**src/rtl/definitions_pkg.sv**
```systemverilog
`default_nettype none
// +--------------------------------------------------------------------------+
// | Package     : definitions_pkg                                            |
// | Description : Shared type definitions, including the ALU operation enum. |
// | Revision    : 1.0 - initial release                                      |
// +--------------------------------------------------------------------------+
package definitions_pkg;

  typedef enum logic [3:0] {
    ALU_ADD  = 4'd0,
    ALU_SUB  = 4'd1,
    ALU_SLL  = 4'd2,
    ALU_SLT  = 4'd3,
    ALU_SLTU = 4'd4,
    ALU_XOR  = 4'd5,
    ALU_SRL  = 4'd6,
    ALU_SRA  = 4'd7,
    ALU_OR   = 4'd8,
    ALU_AND  = 4'd9,
    ALU_LUI  = 4'd10
  } alu_e;

endpackage
`default_nettype wire

```
**src/rtl/alu_arbiter.sv**
```systemverilog
`default_nettype none
// +--------------------------------------------------------------------------+
// | Module      : alu_arbiter                                                |
// | Description : Shares one combinational ALU between N_REQ requesters via  |
// |               an issue register and a response register. Round-robin by  |
// |               default; define ALU_ARB_FIXED_PRIO_EN for fixed priority   |
// |               (lowest index wins).                                       |
// | Revision    : 1.0 - initial release                                      |
// +--------------------------------------------------------------------------+
module alu_arbiter
  import definitions_pkg::*;
#(
  parameter int N_REQ = 2,
  parameter int XLEN  = 32
) (
  input  logic                  clk,
  input  logic                  rst_n,
  input  logic [N_REQ-1:0]      i_req_valid,
  output logic [N_REQ-1:0]      o_req_ready,
  input  logic [N_REQ*XLEN-1:0] i_req_a,
  input  logic [N_REQ*XLEN-1:0] i_req_b,
  input  alu_e                  i_req_sel [N_REQ],
  output logic [N_REQ-1:0]      o_rsp_valid,
  input  logic [N_REQ-1:0]      i_rsp_ready,
  output logic [XLEN-1:0]       o_rsp_result,
  output logic [XLEN-1:0]       o_alu_a,
  output logic [XLEN-1:0]       o_alu_b,
  output alu_e                  o_alu_sel,
  input  logic [XLEN-1:0]       i_alu_result
);

  localparam int               c_idw = (N_REQ > 1) ? $clog2(N_REQ) : 1;
  localparam logic [N_REQ-1:0] c_one = {{(N_REQ-1){1'b0}}, 1'b1};

  logic             r_s1_valid;
  logic [XLEN-1:0]  r_s1_a;
  logic [XLEN-1:0]  r_s1_b;
  alu_e             r_s1_sel;
  logic [c_idw-1:0] r_s1_id;
  logic             r_s2_valid;
  logic [XLEN-1:0]  r_s2_result;
  logic [c_idw-1:0] r_s2_id;

  logic             w_s2_free;
  logic             w_s1_adv;
  logic             w_accept;
  logic             w_gnt_vld;
  logic [c_idw-1:0] w_gnt_id;
  logic             w_take;

  assign w_s2_free = !r_s2_valid || i_rsp_ready[r_s2_id];
  assign w_s1_adv  = r_s1_valid && w_s2_free;
  assign w_accept  = !r_s1_valid || w_s1_adv;
  // rst_n term keeps every req_ready low while reset is held.
  assign w_take    = rst_n && w_accept && w_gnt_vld;

  assign o_req_ready  = w_take ? (c_one << w_gnt_id) : '0;
  assign o_rsp_valid  = r_s2_valid ? (c_one << r_s2_id) : '0;
  assign o_rsp_result = r_s2_result;
  assign o_alu_a      = r_s1_a;
  assign o_alu_b      = r_s1_b;
  assign o_alu_sel    = r_s1_sel;

`ifdef ALU_ARB_FIXED_PRIO_EN
  always_comb begin
    w_gnt_vld = 1'b0;
    w_gnt_id  = '0;
    for (int i = N_REQ - 1; i >= 0; i--) begin
      if (i_req_valid[c_idw'(i)]) begin
        w_gnt_vld = 1'b1;
        w_gnt_id  = c_idw'(i);
      end
    end
  end
`else
  logic [c_idw-1:0] r_rr_ptr;

  always_comb begin
    w_gnt_vld = 1'b0;
    w_gnt_id  = '0;
    // Scan farthest-first so the nearest valid index after r_rr_ptr wins.
    for (int k = N_REQ; k >= 1; k--) begin
      if (i_req_valid[c_idw'((int'(r_rr_ptr) + k) % N_REQ)]) begin
        w_gnt_vld = 1'b1;
        w_gnt_id  = c_idw'((int'(r_rr_ptr) + k) % N_REQ);
      end
    end
  end

  always_ff @(posedge clk or negedge rst_n) begin
    if (!rst_n) begin
      r_rr_ptr <= c_idw'(N_REQ - 1);
    end else if (w_take) begin
      r_rr_ptr <= w_gnt_id;
    end
  end
`endif

  always_ff @(posedge clk or negedge rst_n) begin
    if (!rst_n) begin
      r_s1_valid  <= 1'b0;
      r_s1_a      <= '0;
      r_s1_b      <= '0;
      r_s1_sel    <= ALU_ADD;
      r_s1_id     <= '0;
      r_s2_valid  <= 1'b0;
      r_s2_result <= '0;
      r_s2_id     <= '0;
    end else begin
      if (w_s1_adv) begin
        r_s2_valid  <= 1'b1;
        r_s2_result <= i_alu_result;
        r_s2_id     <= r_s1_id;
      end else if (r_s2_valid && i_rsp_ready[r_s2_id]) begin
        r_s2_valid <= 1'b0;
      end

      // On a drain without refill the operand registers hold, so the ALU sees no toggling.
      if (w_take) begin
        r_s1_valid <= 1'b1;
        r_s1_a     <= i_req_a[w_gnt_id*XLEN +: XLEN];
        r_s1_b     <= i_req_b[w_gnt_id*XLEN +: XLEN];
        r_s1_sel   <= i_req_sel[w_gnt_id];
        r_s1_id    <= w_gnt_id;
      end else if (w_s1_adv) begin
        r_s1_valid <= 1'b0;
      end
    end
  end

endmodule
`default_nettype wire

```
**config.mk**
```make
export PLATFORM = asap7
export DESIGN_NAME = alu_arbiter
export DESIGN_NICKNAME = d
export VERILOG_FILES = /design/src/rtl/definitions_pkg.sv /design/src/rtl/alu_arbiter.sv
export SDC_FILE = /design/constraint.sdc
export NUM_CORES = 1
export LEC_CHECK = 0
export BUFFER_PORTS_ARGS = -buffer_cell BUFx2_ASAP7_75t_R
export CORE_MARGIN = 1
export CORE_UTILIZATION = 29
export CORNER = TC
export DETAILED_ROUTE_END_ITERATION = 12
export GPL_TIMING_DRIVEN = 0
export PLACE_DENSITY = 0.63
export SYNTH_ARGS = -nofsm -noshare
export SYNTH_HDL_FRONTEND = slang
export SYNTH_SLANG_ARGS = --single-unit
```
**constraint.sdc**
```tcl
# times in ps, capacitances in fF
create_clock -name clk -period 350 [get_ports clk]
set_input_delay 70 -clock clk [delete_from_list [all_inputs] [get_ports clk]]
set_output_delay 70 -clock clk [all_outputs]
set_load 2 [all_outputs]
```
After elaboration in Yosys (flattened, before gate mapping)
Index checks and enable logic that the tools add are counted.
{"block": "word_totals", "latch_bits": 0, "in_bits": 174, "n_memories": 0, "romBits": 0, "elab_cells": 49, "out_inout_bits": 104, "ram_bits": 0, "ff_bits": 105}
{"block": "op_classes", "add_sub_neg": 2, "n_mul": 0, "order_cmp": 4, "bitwise": 1, "n_reduce_logical": 10, "shift": 4, "n_mux": 19, "n_div": 0, "n_eq_ne": 0}
{"operator": "$shiftx A64 B7 Y32", "count": 2}
{"operator": "$mux W1", "count": 14}
{"operator": "$mux W4", "count": 3}
{"operator": "$lt A1 B3 Y1 const B", "count": 2}
{"operator": "$logic_and A1 B1 Y1", "count": 4}
{"operator": "$mux W2", "count": 2}
{"operator": "$reduce_bool A2 Y1", "count": 2}
{"operator": "$shl A1 B1 Y2 const A", "count": 2}
{"operator": "$add A1 B1 Y1 const B", "count": 2}
{"operator": "$ge A2 B2 Y1 const B", "count": 1}
{"operator": "$logic_not A1 Y1", "count": 2}
{"operator": "$logic_or A1 B1 Y1", "count": 2}
{"operator": "$lt A1 B2 Y1 const B", "count": 1}
{"operator": "$not A1 Y2", "count": 1}

Longest topological paths before layout
Gate-level depths: netlist of the first run.
{"block": "logic_depth", "ltp_word": 10, "mapped_depth": 7, "ltp_nobuf": 4}

Worst setup path before layout of the first run
OpenSTA, ideal clock, no wires.
{"block": "synth_path", "kind": "reg-to-output", "start": "register r_s1_valid", "end": "output o_req_ready[0]", "t_required_ps": 280.0, "stages_incl_launch_ff": 8, "path_buffers": 3, "t_arrival_ps": 225.9, "setup_slack_ps": 54.1, "path_cell_list": "DFFASRHQNx1 > BUFx6f > NOR2x1 > OA211x2 > BUFx6f > NOR2x2 > BUFx6f > AND2x2"}
{"block": "synth_between", "elab_chain_len": 5, "elab_cells_between_ends": 6, "cone_classes": "1 x mux; 5 x reduce/logical"}
{"item": "start, declared", "line": "alu_arbiter.sv:35", "rtl": "logic r_s1_valid;"}
{"item": "start signal, assigned", "line": "alu_arbiter.sv:101", "rtl": "r_s1_valid <= 1'b0;"}
{"item": "start signal, assigned", "line": "alu_arbiter.sv:120", "rtl": "r_s1_valid <= 1'b1;"}
{"item": "start signal, assigned", "line": "alu_arbiter.sv:126", "rtl": "r_s1_valid <= 1'b0;"}
{"item": "$logic_not A1 Y1 or $logic_and A1 B1 Y1 (tied branches)", "line": "alu_arbiter.sv:53, alu_arbiter.sv:52"}
{"item": "$logic_or A1 B1 Y1 (*)", "line": "alu_arbiter.sv:53", "rtl": "assign w_accept = !r_s1_valid || w_s1_adv;"}
{"item": "$logic_and A1 B1 Y1 (*) (2 in series)", "line": "alu_arbiter.sv:55", "rtl": "assign w_take = rst_n && w_accept && w_gnt_vld;"}
{"item": "$mux W2 (*)", "line": "alu_arbiter.sv:57", "rtl": "assign o_req_ready = w_take ? (c_one << w_gnt_id) : '0;"}
{"item": "end, declared", "line": "alu_arbiter.sv:19", "rtl": "output logic [N_REQ-1:0] o_req_ready,"}
Every way passes the cells marked *; elsewhere a longest branch is shown, timed or not.

Worst setup path after layout of the first run
{"block": "layout_path", "start": "register r_s2_id", "end": "output o_req_ready[0]"}
{"block": "layout_between", "elab_chain_len": 8}
{"item": "start, declared", "line": "alu_arbiter.sv:42", "rtl": "logic [c_idw-1:0] r_s2_id;"}
{"item": "start signal, assigned", "line": "alu_arbiter.sv:113", "rtl": "r_s2_id <= r_s1_id;"}
{"item": "$mux W1 (not written as such) (2 in series)", "line": "alu_arbiter.sv:51", "rtl": "assign w_s2_free = !r_s2_valid || i_rsp_ready[r_s2_id];"}
{"item": "$logic_or A1 B1 Y1", "line": "alu_arbiter.sv:51"}
{"item": "$logic_and A1 B1 Y1", "line": "alu_arbiter.sv:52", "rtl": "assign w_s1_adv = r_s1_valid && w_s2_free;"}
{"item": "$logic_or A1 B1 Y1", "line": "alu_arbiter.sv:53"}
{"item": "$logic_and A1 B1 Y1 (2 in series)", "line": "alu_arbiter.sv:55"}
{"item": "$mux W2", "line": "alu_arbiter.sv:57"}
No other way between the ends. The select of a mux whose other input is x is not followed.

==> flow_metrics.py, run 1 <==
metrics = {
    "status": {
        "outcome": "finished clean",
    },
    "cts": {
        "numClockSinks": 105,
        "worstSkewPairLatency_ps": 68,
        "cts_htree_levels": 3,
        "clkTransAtPathRegs_ps": 35,
        "cts-buffers-inserted": 9,
        "tritoncts": "done",
        "cts_buffer_depth": 2,
        "cts-root-buf": "BUFx4",
    },
    "finish": {
        "nFillCells": 1505,
        "seq_area_um2": 39.8,
        "multi_input_area_um2": 33.0,
        "finalNetCount": 1198,
        "antenna_cells": 0,
        "area_growth_pct": 39.7,
        "drive_gt1_share_pct": 45.8,
    },
    "hold_path": {
        "min_path_type": "in -> async",
    },
    "worst_setup_path": {
        "critPathMaxStageDelay_ps": 77,
        "critPathCaptureType": "output pin",
        "critical_path.top_delay_family": "flip-flops",
        "crit_required_ps": 280,
        "cp_data_arrival_time_ps": 276,
        "critPathSlowestCell": "DFFASRHQNx1",
        "reg2reg_to": "o_alu_a[16]",
        "path_buf_inv": 1,
        "path_max_fanout": 5,
        "r2r_slack_ps": 70,
        "start_kind": "register",
        "critical_path_class": "reg -> out",
        "rr_worst_depth": 7,
        "r2r-start": "r_rr_ptr",
        "worstPathCellList": "NAND2x1 -> OA211x2 -> NOR2x2 -> AND2x4 -> BUFx6f",
    },
    "yosys": {
        "synth_top_cell_by_area": "DFFASRHQNx1",
        "ys_ff_latch": 105,
        "avgSynthCellArea_um2": 0.132,
        "ys_types": 19,
        "ys_seq_area_share_pct": 48.5,
        "synth_ff_type": "DFFASRHQNx1",
        "yosysWarnings": 1,
        "yosys.area.top_type_share_pct": 48.5,
        "syn_inst": 621,
        "syn_area_um2": 82.0,
        "synthTopCellsByArea": "DFFASRHQNx1, OA21x2, OR3x1",
        "ys_async_sr_fraction_pct": 100,
    },
    "sta": {
        "final-setup-viol-count": 0,
        "finalCritPeriodShare_pct": 99.0,
        "timing.fmax_ghz": 2.89,
        "worst_pin_slew_ps": 77.4,
        "rsz0062_at_grt": "true",
        "skew_ps": 5.48,
        "slew_headroom_pct": 75.8,
        "finalHoldViolCount": 0,
        "finalSetupTns_ps": 0,
        "finalCriticalPeriod_ps": 346,
        "slew_violations": 0,
    },
    "detailed_routing": {
        "num_vias": 7349,
        "drc": 0,
        "ant_nets": 0,
        "drt_iter0_drc": 127,
        "vias_per_cell": 6.38,
        "routed_wl_mm": 2.50,
        "drt_pre_antenna_iters": 5,
        "wire_per_inst_um": 2.17,
    },
    "die": {
        "design.portCount": 278,
        "die_x_um": 18.8,
        "rows": 61,
        "die_y_um": 18.8,
        "die-area_um2": 354,
        "core_um2": 276,
        "initial_utilization_pct": 29.8,
    },
    "power": {
        "p_int_uw": 1040,
        "power_switching_uw": 613,
        "powerDensity_nw_per_um2": 14400,
        "p_leak_uw": 0.0830,
        "peakVddDrop_mv": 3.72,
        "p_sw_share_pct": 37.1,
        "combPwrFrac_pct": 52.4,
        "clkPwrFrac_pct": 12.2,
        "pwr-share-seq_pct": 35.4,
        "finalPower_uw": 1650,
    },
    "placement": {
        "numPortBuffers": 275,
        "globalplace.congestion": 0.550,
        "hpwlAfterDp_mm": 1.91,
    },
    "global_routing": {
        "grt_overflow": 0,
        "first_global_vias": 6900,
        "grt_use_total_pct": 8.28,
        "grt_pass1_wl_mm": 3.72,
        "grt_start_max_net_pins": 43,
    },
    "run": {
        "drv_cap": 0,
    },
}
synthesized netlist by cell type (2+ instances only):
| master | instances |
|---|---|
| AND3x1 | 68 |
| NAND2x1 | 3 |
| NOR2x1 | 3 |
| BUFx3 | 10 |
| OA21x2 | 102 |
| DFFASRHQNx1 | 105 |
| OA211x2 | 2 |
| AOI21x1 | 2 |
| BUFx6f | 8 |
| AND2x2 | 3 |
| BUFx2 | 37 |
| OR3x1 | 100 |
| AO21x1 | 69 |
| INVx1 | 104 |
state kept, by name (all words and copies together) (netlist names):
signal,flops
o_alu_a,32
o_alu_b,32
o_rsp_result,32
o_alu_sel,4
r_rr_ptr,1
r_s1_id,1
r_s1_valid,1
r_s2_id,1
r_s2_valid,1
per-layer routing:
metal | part of all wire (%) | vias up | track usage, % | wire length [um]
M1 | - | 2751 | - | -
M2 | 37 | 3890 | 17.5 | 912
M3 | 45 | 501 | 15.7 | 1130
M4 | 8.5 | 207 | 2.76 | 211
M5 | 9.6 | 0 | 5.07 | 240
M6 | 0 | 0 | 0 | 0
M7 | 0 | - | 0 | 0
per-stage QoR:
stage                     instance area [um2]  hold WS, ps  setup slack, ps  utilization, %  instances
final                                     115         15.0             3.59            41.6       1151
after global routing                      115         10.8            -12.7            41.6       1151
after CTS                                 114        0.955            -16.3            41.4       1147
after detailed placement                  111         59.8            -73.4            40.3       1124
after global placement                    110         58.5             -264            40.0       1122
after floorplan                          86.6         43.3             54.1               -        725
repair_timing:
action                                  CTS  global route
cloned                                    0             1
setup buffers                             7             3
endpoints found under the setup margin    2             2
pin swaps                                 3             4
hold buffers                              0             2
resized for setup                         7             2
hold endpoints to repair                  0            18
cell usage in the layout (no fill, tap or decap), drive strengths merged:
master       n
BUF        354
AOI21        2
OR3        100
AND3        68
OR2          1
AO21        69
INV        108
OA211        2
NAND2        3
TIEHI      105
OA21       102
AND2         3
CKINVDC      2
XNOR2        1
NOR2         4
DFFASRHQN  105
how the worst max path moves through the flow:
stage	from	end	slack, ps	cells past startpoint
6_report	r_s2_id	o_req_ready[0]	4	5
2_1_floorplan	r_s1_valid	o_req_ready[0]	54	7
3_5_place_dp	rst_n	o_req_ready[0]	-73	7
5_1_grt	r_s2_id	o_req_ready[0]	-13	5
3_3_place_gp	rst_n	o_req_ready[0]	-264	6
4_1_cts	r_s1_valid	o_req_ready[0]	-16	8
power groups by stage:
stage | Combinational (uW) | Clock, uW | Sequential (uW)
after floorplan | 589 | 0 | 594
after global placement | 852 | 0 | 599
after detailed placement | 858 | 0 | 599
after CTS | 873 | 206 | 586
after global routing | 910 | 215 | 591
final | 865 | 201 | 585
cells by family (layout without fill, tap and decap cells):
group | after synthesis | in the layout | share of synthesized area, %
flops | 105 | 105 | 48.5
buf+inv | 160 | 464 | 11.5
other cells | 1 | 105 | 0.0533
compound gates | 175 | 175 | 20.6
xor+xnor | 1 | 1 | 0.195
simple gates | 179 | 179 | 19.2
cell type report:
| type | instances | area share (%) |
|---|---|---|
| Tie cell | 105 | 4.01 |
| Clock inverter | 6 | 0.878 |
| Sequential cell | 105 | 34.7 |
| Tap cell | 122 | 3.10 |
| Timing Repair Buffer | 290 | 19.6 |
| Clock buffer | 10 | 0.980 |
| Buffer | 54 | 3.98 |
| Multi-Input combinational cell | 355 | 28.8 |
| Inverter | 104 | 3.97 |
worst register-to-register path, stage by stage (launching register included):
cell         delay [ps]
DFFASRHQNx1          60
BUFx3                30
NAND2x1              35
BUFx3                36
BUFx3                33
AO21x1               29
OR3x1                18
OA21x2               21
No activity file was read; power rests on OpenSTA's default activity.
==> inputs of run 2 (changes only) <==
--- a/config.mk
+++ b/config.mk
@@ -6,6 +6,7 @@
 export NUM_CORES = 1
 export LEC_CHECK = 0
 export BUFFER_PORTS_ARGS = -buffer_cell BUFx2_ASAP7_75t_R
+export CAP_MARGIN = 15
 export CORE_MARGIN = 1
 export CORE_UTILIZATION = 29
 export CORNER = TC
==> constraint.sdc (replaced) <==
# times in ps, capacitances in fF
create_clock -name clk -period 350 [get_ports clk]
set_input_delay 52.5 -clock clk [delete_from_list [all_inputs] [get_ports clk]]
set_output_delay 52.5 -clock clk [all_outputs]
set_load 2 [all_outputs]
==> run 2 against run 1 <==
Against the previous run:
- power down 0.12%
- combinational power is essentially flat
- count of clock-buffer cells in the layout unchanged
- cell area is 0.51% lower
- clock power hardly changed
==> flow_metrics.py, run 2 (synthesized netlist as in run 1, its figures left out) <==
metrics = {
    "status": {
        "outcome": "finished clean",
    },
    "sta": {
        "setup_ws_ps": 16.1,
        "finalHoldViolCount": 0,
        "final-setup-viol-count": 0,
        "rsz0062_at_grt": "false",
        "slew_violations": 0,
        "skew_ps": 5.66,
        "finalCritPeriodShare_pct": 95.4,
        "slew_headroom_pct": 68.9,
        "finalCriticalPeriod_ps": 334,
        "worst_pin_slew_ps": 99.5,
        "timing.fmax_ghz": 2.99,
    },
    "die": {
        "die-area_um2": 354,
        "initial_utilization_pct": 29.8,
        "die_x_um": 18.8,
        "design.portCount": 278,
        "core_um2": 276,
        "rows": 61,
        "die_y_um": 18.8,
    },
    "finish": {
        "area_growth_pct": 39.0,
        "layout_common_cells": "BUFx2, DFFASRHQNx1, TIEHIx1",
        "antenna_cells": 0,
        "drive_gt1_share_pct": 45.6,
        "finalNetCount": 1195,
        "final_area_um2": 114,
        "mostFrequentLayoutCell": "BUFx2",
    },
    "power": {
        "powerDensity_nw_per_um2": 14500,
        "clkPwrFrac_pct": 12.2,
        "p_int_uw": 1040,
        "p_leak_uw": 0.0822,
        "pwr-share-seq_pct": 35.5,
        "peakVddDrop_mv": 3.73,
        "power_switching_uw": 612,
        "combPwrFrac_pct": 52.3,
        "p_sw_share_pct": 37.1,
    },
    "worst_setup_path": {
        "crit_required_ps": 298,
        "critical_path_class": "reg -> out",
        "worstPathCellList": "BUFx6f -> NOR2x1 -> OA211x2 -> BUFx6f -> NOR2x2 -> AND2x2 -> BUFx3",
        "rr_worst_depth": 8,
        "critPathSlowestCell": "DFFASRHQNx1",
        "cp_data_arrival_time_ps": 281,
        "critPathMaxStageDelay_ps": 65,
        "critPathCaptureType": "output pin",
        "start_kind": "register",
        "path_max_fanout": 5,
        "cpMostUsedCell": "BUFx6f",
    },
    "detailed_routing": {
        "ant_nets": 0,
        "num_vias": 7268,
        "drc": 0,
        "wire_per_inst_um": 2.14,
        "vias_per_cell": 6.33,
        "drt_iter0_drc": 132,
        "routed_wl_mm": 2.46,
        "drt_pre_antenna_iters": 3,
    },
    "cts": {
        "clkTransAtPathRegs_ps": 33,
        "cts_htree_levels": 3,
        "worstSkewPairLatency_ps": 68,
        "cts-buffers-inserted": 9,
        "tritoncts": "done",
        "cts-root-buf": "BUFx4",
        "cts_buffer_depth": 2,
        "numClockSinks": 105,
    },
    "hold_path": {
        "min_path_type": "in -> async",
    },
    "placement": {
        "hpwlAfterDp_mm": 1.91,
        "numPortBuffers": 275,
        "dpl_cell_area_um2": 111,
        "pre_cts_slack_ps": -38.4,
        "globalplace.congestion": 0.550,
    },
    "global_routing": {
        "grt_use_total_pct": 8.30,
        "grt_start_max_net_pins": 43,
        "grt_overflow": 0,
        "first_global_vias": 6887,
        "grt_pass1_wl_mm": 3.72,
    },
    "run": {
        "drv_cap": 0,
    },
}
run 2: changes by cell type in the layout (fill, tap and decap cells not counted), sizes merged:
cell and change:
BUF -3
run 2: routing by layer:
layer	track usage [%]	vias to the layer above	wire, um
M4	2.79	204	194
M2	17.5	3856	915
M6	0	0	0
M1	-	2745	-
M5	5.07	0	239
M3	15.7	463	1110
M7	0	-	0
run 2: final cells by class:
type	instances	area, um2
sequential	105	39.8
clock buffer	10	1.12
tie	105	4.59
clock inverter	6	1.01
multi-input combinational	355	32.9
fill	1505	162
inverter	104	4.55
timing repair buffer	286	21.8
buffer	55	4.71
tap	122	3.56
run 2: path summary, 6_finish.rpt:
| check | startpoint | end | slack [ps] |
|---|---|---|---|
| worst max-delay path | r_s1_valid | o_req_ready[1] | 16 |
| worst min-delay path | rst_n | o_rsp_result[11] | 16 |
| worst max register to register | r_s1_valid | o_alu_a[21] | 69 |
| worst min register to register | r_s1_id | r_s2_id | 53 |
| max in group asynchronous | rst_n | r_rr_ptr | 279 |
| min in group clk | i_alu_result[14] | o_rsp_result[14] | 21 |
run 2: repair_timing:
action | in CTS | in global routing
pin swaps | 1 | 1
resized for setup | 4 | 1
setup buffers | 7 | 0
hold buffers | 2 | 0
hold endpoints to repair | 23 | 0
endpoints found under the setup margin | 2 | 2
run 2: critical path: cells and delay by family, from the launching register on:
| family | cells | cell delay, ps |
|---|---|---|
| AOI/OAI and AO/OA | 1 | 39 |
| buffers and inverters | 3 | 58 |
| DFF | 1 | 65 |
| and+or+nand+nor | 3 | 49 |
run 2: stage by stage:
stage	hold slack (ps)	setup TNS (ps)	cells	util [%]	total power, uW
6_report	16.4	0	1148	41.4	1650
2_1_floorplan	25.8	0	725	-	1180
3_5_place_dp	59.8	-75.0	1124	40.3	1460
5_1_grt	14.4	0	1148	41.4	1710
3_3_place_gp	58.5	-12120	1122	40.0	1450
4_1_cts	14.5	-0.0486	1149	41.4	1660
run 2: power groups by stage:
stage	clock (uW)	combinational [uW]	sequential, uW
2_1_floorplan	0	589	594
3_3_place_gp	0	852	599
3_5_place_dp	0	858	599
4_1_cts	206	872	586
5_1_grt	215	908	590
6_report	202	863	585
==> inputs of run 3 (changes only) <==
--- a/config.mk
+++ b/config.mk
@@ -5,6 +5,7 @@
 export SDC_FILE = /design/constraint.sdc
 export NUM_CORES = 1
 export LEC_CHECK = 0
+export ABC_AREA = 1
 export BUFFER_PORTS_ARGS = -buffer_cell BUFx2_ASAP7_75t_R
 export CAP_MARGIN = 15
 export CORE_MARGIN = 1
@@ -12,7 +13,7 @@
 export CORNER = TC
 export DETAILED_ROUTE_END_ITERATION = 12
 export GPL_TIMING_DRIVEN = 0
-export PLACE_DENSITY = 0.63
+export PLACE_DENSITY = 0.61
 export SYNTH_ARGS = -nofsm -noshare
 export SYNTH_HDL_FRONTEND = slang
 export SYNTH_SLANG_ARGS = --single-unit
==> run 3 against run 2 <==
Against the previous run:
- wire length is 11% higher
- cell area grew 25%
- power decreased by 0.22%
- worst setup slack worse by 0.69 ps
- non-clock buffer count up 26
- fmax shrank 0.21%
- clock skew rose by 1.5 ps
- area after synthesis up 30%
- sequential power decreased by 6.7%
- count of clock-buffer cells in the layout rose by 2
- critical path type unchanged
==> flow_metrics.py, run 3 <==
metrics = {
    "sta": {
        "skew_ps": 7.19,
        "finalHoldViolCount": 0,
        "finalCritPeriodShare_pct": 95.6,
        "slew_violations": 0,
        "finalCriticalPeriod_ps": 335,
        "finalSetupTns_ps": 0,
        "worst_pin_slew_ps": 139,
        "timing.fmax_ghz": 2.99,
        "rsz0062_at_grt": "false",
        "setup_ws_ps": 15.4,
        "final-setup-viol-count": 0,
        "holdWs_ps": 4.29,
        "slew_headroom_pct": 56.6,
    },
    "run": {
        "drv_cap": 0,
    },
    "cts": {
        "cts_htree_levels": 3,
        "numClockSinks": 105,
        "cts-buffers-inserted": 9,
        "worstSkewPairLatency_ps": 71,
        "cts-root-buf": "BUFx4",
        "tritoncts": "done",
        "clkTransAtPathRegs_ps": 35,
        "cts_buffer_depth": 2,
    },
    "worst_setup_path": {
        "critPathCaptureType": "output pin",
        "start_kind": "register",
        "critPathSlowestCell": "DFFASRHQNx1",
        "critical_path_class": "reg -> out",
        "worstPathCellList": "BUFx6f -> INVx5 -> NOR3x2 -> OAI21x1 -> BUFx6f -> BUFx12f -> AND3x1 -> BUFx3",
        "critPathMaxStageDelay_ps": 66,
        "path_max_fanout": 3,
        "cpMostUsedCell": "BUFx6f",
        "cp_data_arrival_time_ps": 282,
        "crit_required_ps": 298,
    },
    "finish": {
        "finalNetCount": 1365,
        "layout_common_cells": "BUFx2, INVx1, OAI21x1",
        "antenna_cells": 0,
        "mostFrequentLayoutCell": "BUFx2",
        "area_growth_pct": 32.9,
        "final_area_um2": 142,
        "fin_cells": 1336,
        "drive_gt1_share_pct": 38.6,
    },
    "power": {
        "p_leak_uw": 0.0957,
        "powerDensity_nw_per_um2": 11600,
        "peakVddDrop_mv": 3.52,
    },
    "detailed_routing": {
        "ant_nets": 0,
        "drc": 0,
        "num_vias": 7762,
        "vias_per_cell": 5.81,
        "wire_per_inst_um": 2.03,
        "drt_pre_antenna_iters": 4,
        "drt_iter0_drc": 168,
        "routed_wl_mm": 2.72,
    },
    "yosys": {
        "ys_async_sr_fraction_pct": 100,
        "yosys-top-cells-count": "INVx1, OAI21x1, DFFASRHQNx1, NAND3x1, NAND2x1",
        "synthTopCellsByArea": "DFFASRHQNx1, OAI21x1, NAND3x1",
        "syn_inst": 765,
        "ys_seq_area_share_pct": 37.2,
        "ys_types": 18,
        "avgSynthCellArea_um2": 0.140,
        "synth_top_cell_by_area": "DFFASRHQNx1",
        "yosysMostFrequentCell": "INVx1",
        "syn_area_um2": 107,
        "ys_ff_latch": 105,
        "synth_ff_type": "DFFASRHQNx1",
        "yosysWarnings": 1,
        "yosys.area.top_type_share_pct": 37.2,
    },
    "placement": {
        "numPortBuffers": 276,
        "dp.cells": 1287,
        "hpwlAfterDp_mm": 2.11,
        "dpl_cell_area_um2": 137,
        "globalplace.congestion": 0.525,
        "pre_cts_slack_ps": -54.9,
    },
    "global_routing": {
        "grt_start_max_net_pins": 36,
        "grt_use_total_pct": 7.43,
        "grt_pass1_wl_mm": 4.17,
        "first_global_vias": 7712,
        "grt_overflow": 0,
    },
    "status": {
        "outcome": "finished clean",
    },
    "hold_path": {
        "min_path_type": "in -> reg",
    },
    "die": {
        "initial_utilization_pct": 29.5,
        "core_um2": 362,
        "die-area_um2": 450,
        "die_x_um": 21.2,
        "rows": 70,
        "design.portCount": 278,
        "die_y_um": 21.2,
    },
}
## run 3: cells by family (layout without fill, tap and decap cells)
logic type	after synthesis	count (layout)	synth area share [%]
AOI/OAI and AO/OA	173	173	18.9
buffers and inverters	233	560	12.2
DFF	105	105	37.2
and+or+nand+nor	253	253	31.7
other	1	105	0.0409
## run 3: cell type report
class | count | area (um2)
clock inverter | 4 | 0.408
fill | 1857 | 220
timing repair buffer | 311 | 24.1
tap | 140 | 4.08
tie | 105 | 4.59
multi-input combinational | 426 | 54.6
clock buffer | 12 | 1.40
sequential | 105 | 39.8
buffer | 56 | 5.48
inverter | 177 | 7.84
## run 3: path summary, 6_finish.rpt
kind / startpoint / endpoint / slack, ps / cells past startpoint
setup / recovery: r_s2_id / o_req_ready[0] / 15 / 8
hold / removal: i_alu_result[21] / o_rsp_result[21] / 4 / 3
setup reg to reg: r_s2_id / o_alu_b[12] / 53 / 8
hold reg to reg: o_rsp_result[26] / o_rsp_result[26] / 54 / 1
max in group asynchronous: rst_n / o_rsp_result[27] / 271 / 3
min in group asynchronous: rst_n / o_alu_a[4] / 11 / 3
## run 3: critical path: cells and delay by family (launching register included)
family / cells / cell delay [ps]
AO/OA/AOI/OAI: 1 / 16
buffers and inverters: 5 / 93
flip-flops: 1 / 66
AND/OR/NAND/NOR: 2 / 34
## run 3: through the flow
stage,total power (uW),util (%)
2_1_floorplan,1180,-
3_3_place_gp,1430,37.5
3_5_place_dp,1440,37.7
4_1_cts,1660,38.8
5_1_grt,1720,39.3
6_report,1650,39.3
## run 3: routing by layer
| layer | vias up | routed length [um] | track usage [%] |
|---|---|---|---|
| M1 | 3088 | - | - |
| M2 | 4102 | 1060 | 16.5 |
| M3 | 408 | 1240 | 14.1 |
| M4 | 162 | 255 | 3.05 |
| M5 | 2 | 162 | 2.95 |
| M6 | 0 | 0 | 0 |
| M7 | - | 0 | 0 |
## run 3: power by group
part	internal [uW]	leakage (uW)	total [uW]	switching (uW)
combinational	350	0.0756	891	541
sequential	482	0.0178	546	63.9
clock	80.3	0.00227	209	129
total	913	0.0957	1650	733
## run 3: repair_timing
action	in CTS	in global routing
cloned	2	0
hold buffers	2	17
setup buffers	8	4
endpoints found under the setup margin	2	2
hold endpoints to repair	30	17
pin swaps	1	1
gates resized for setup	17	4
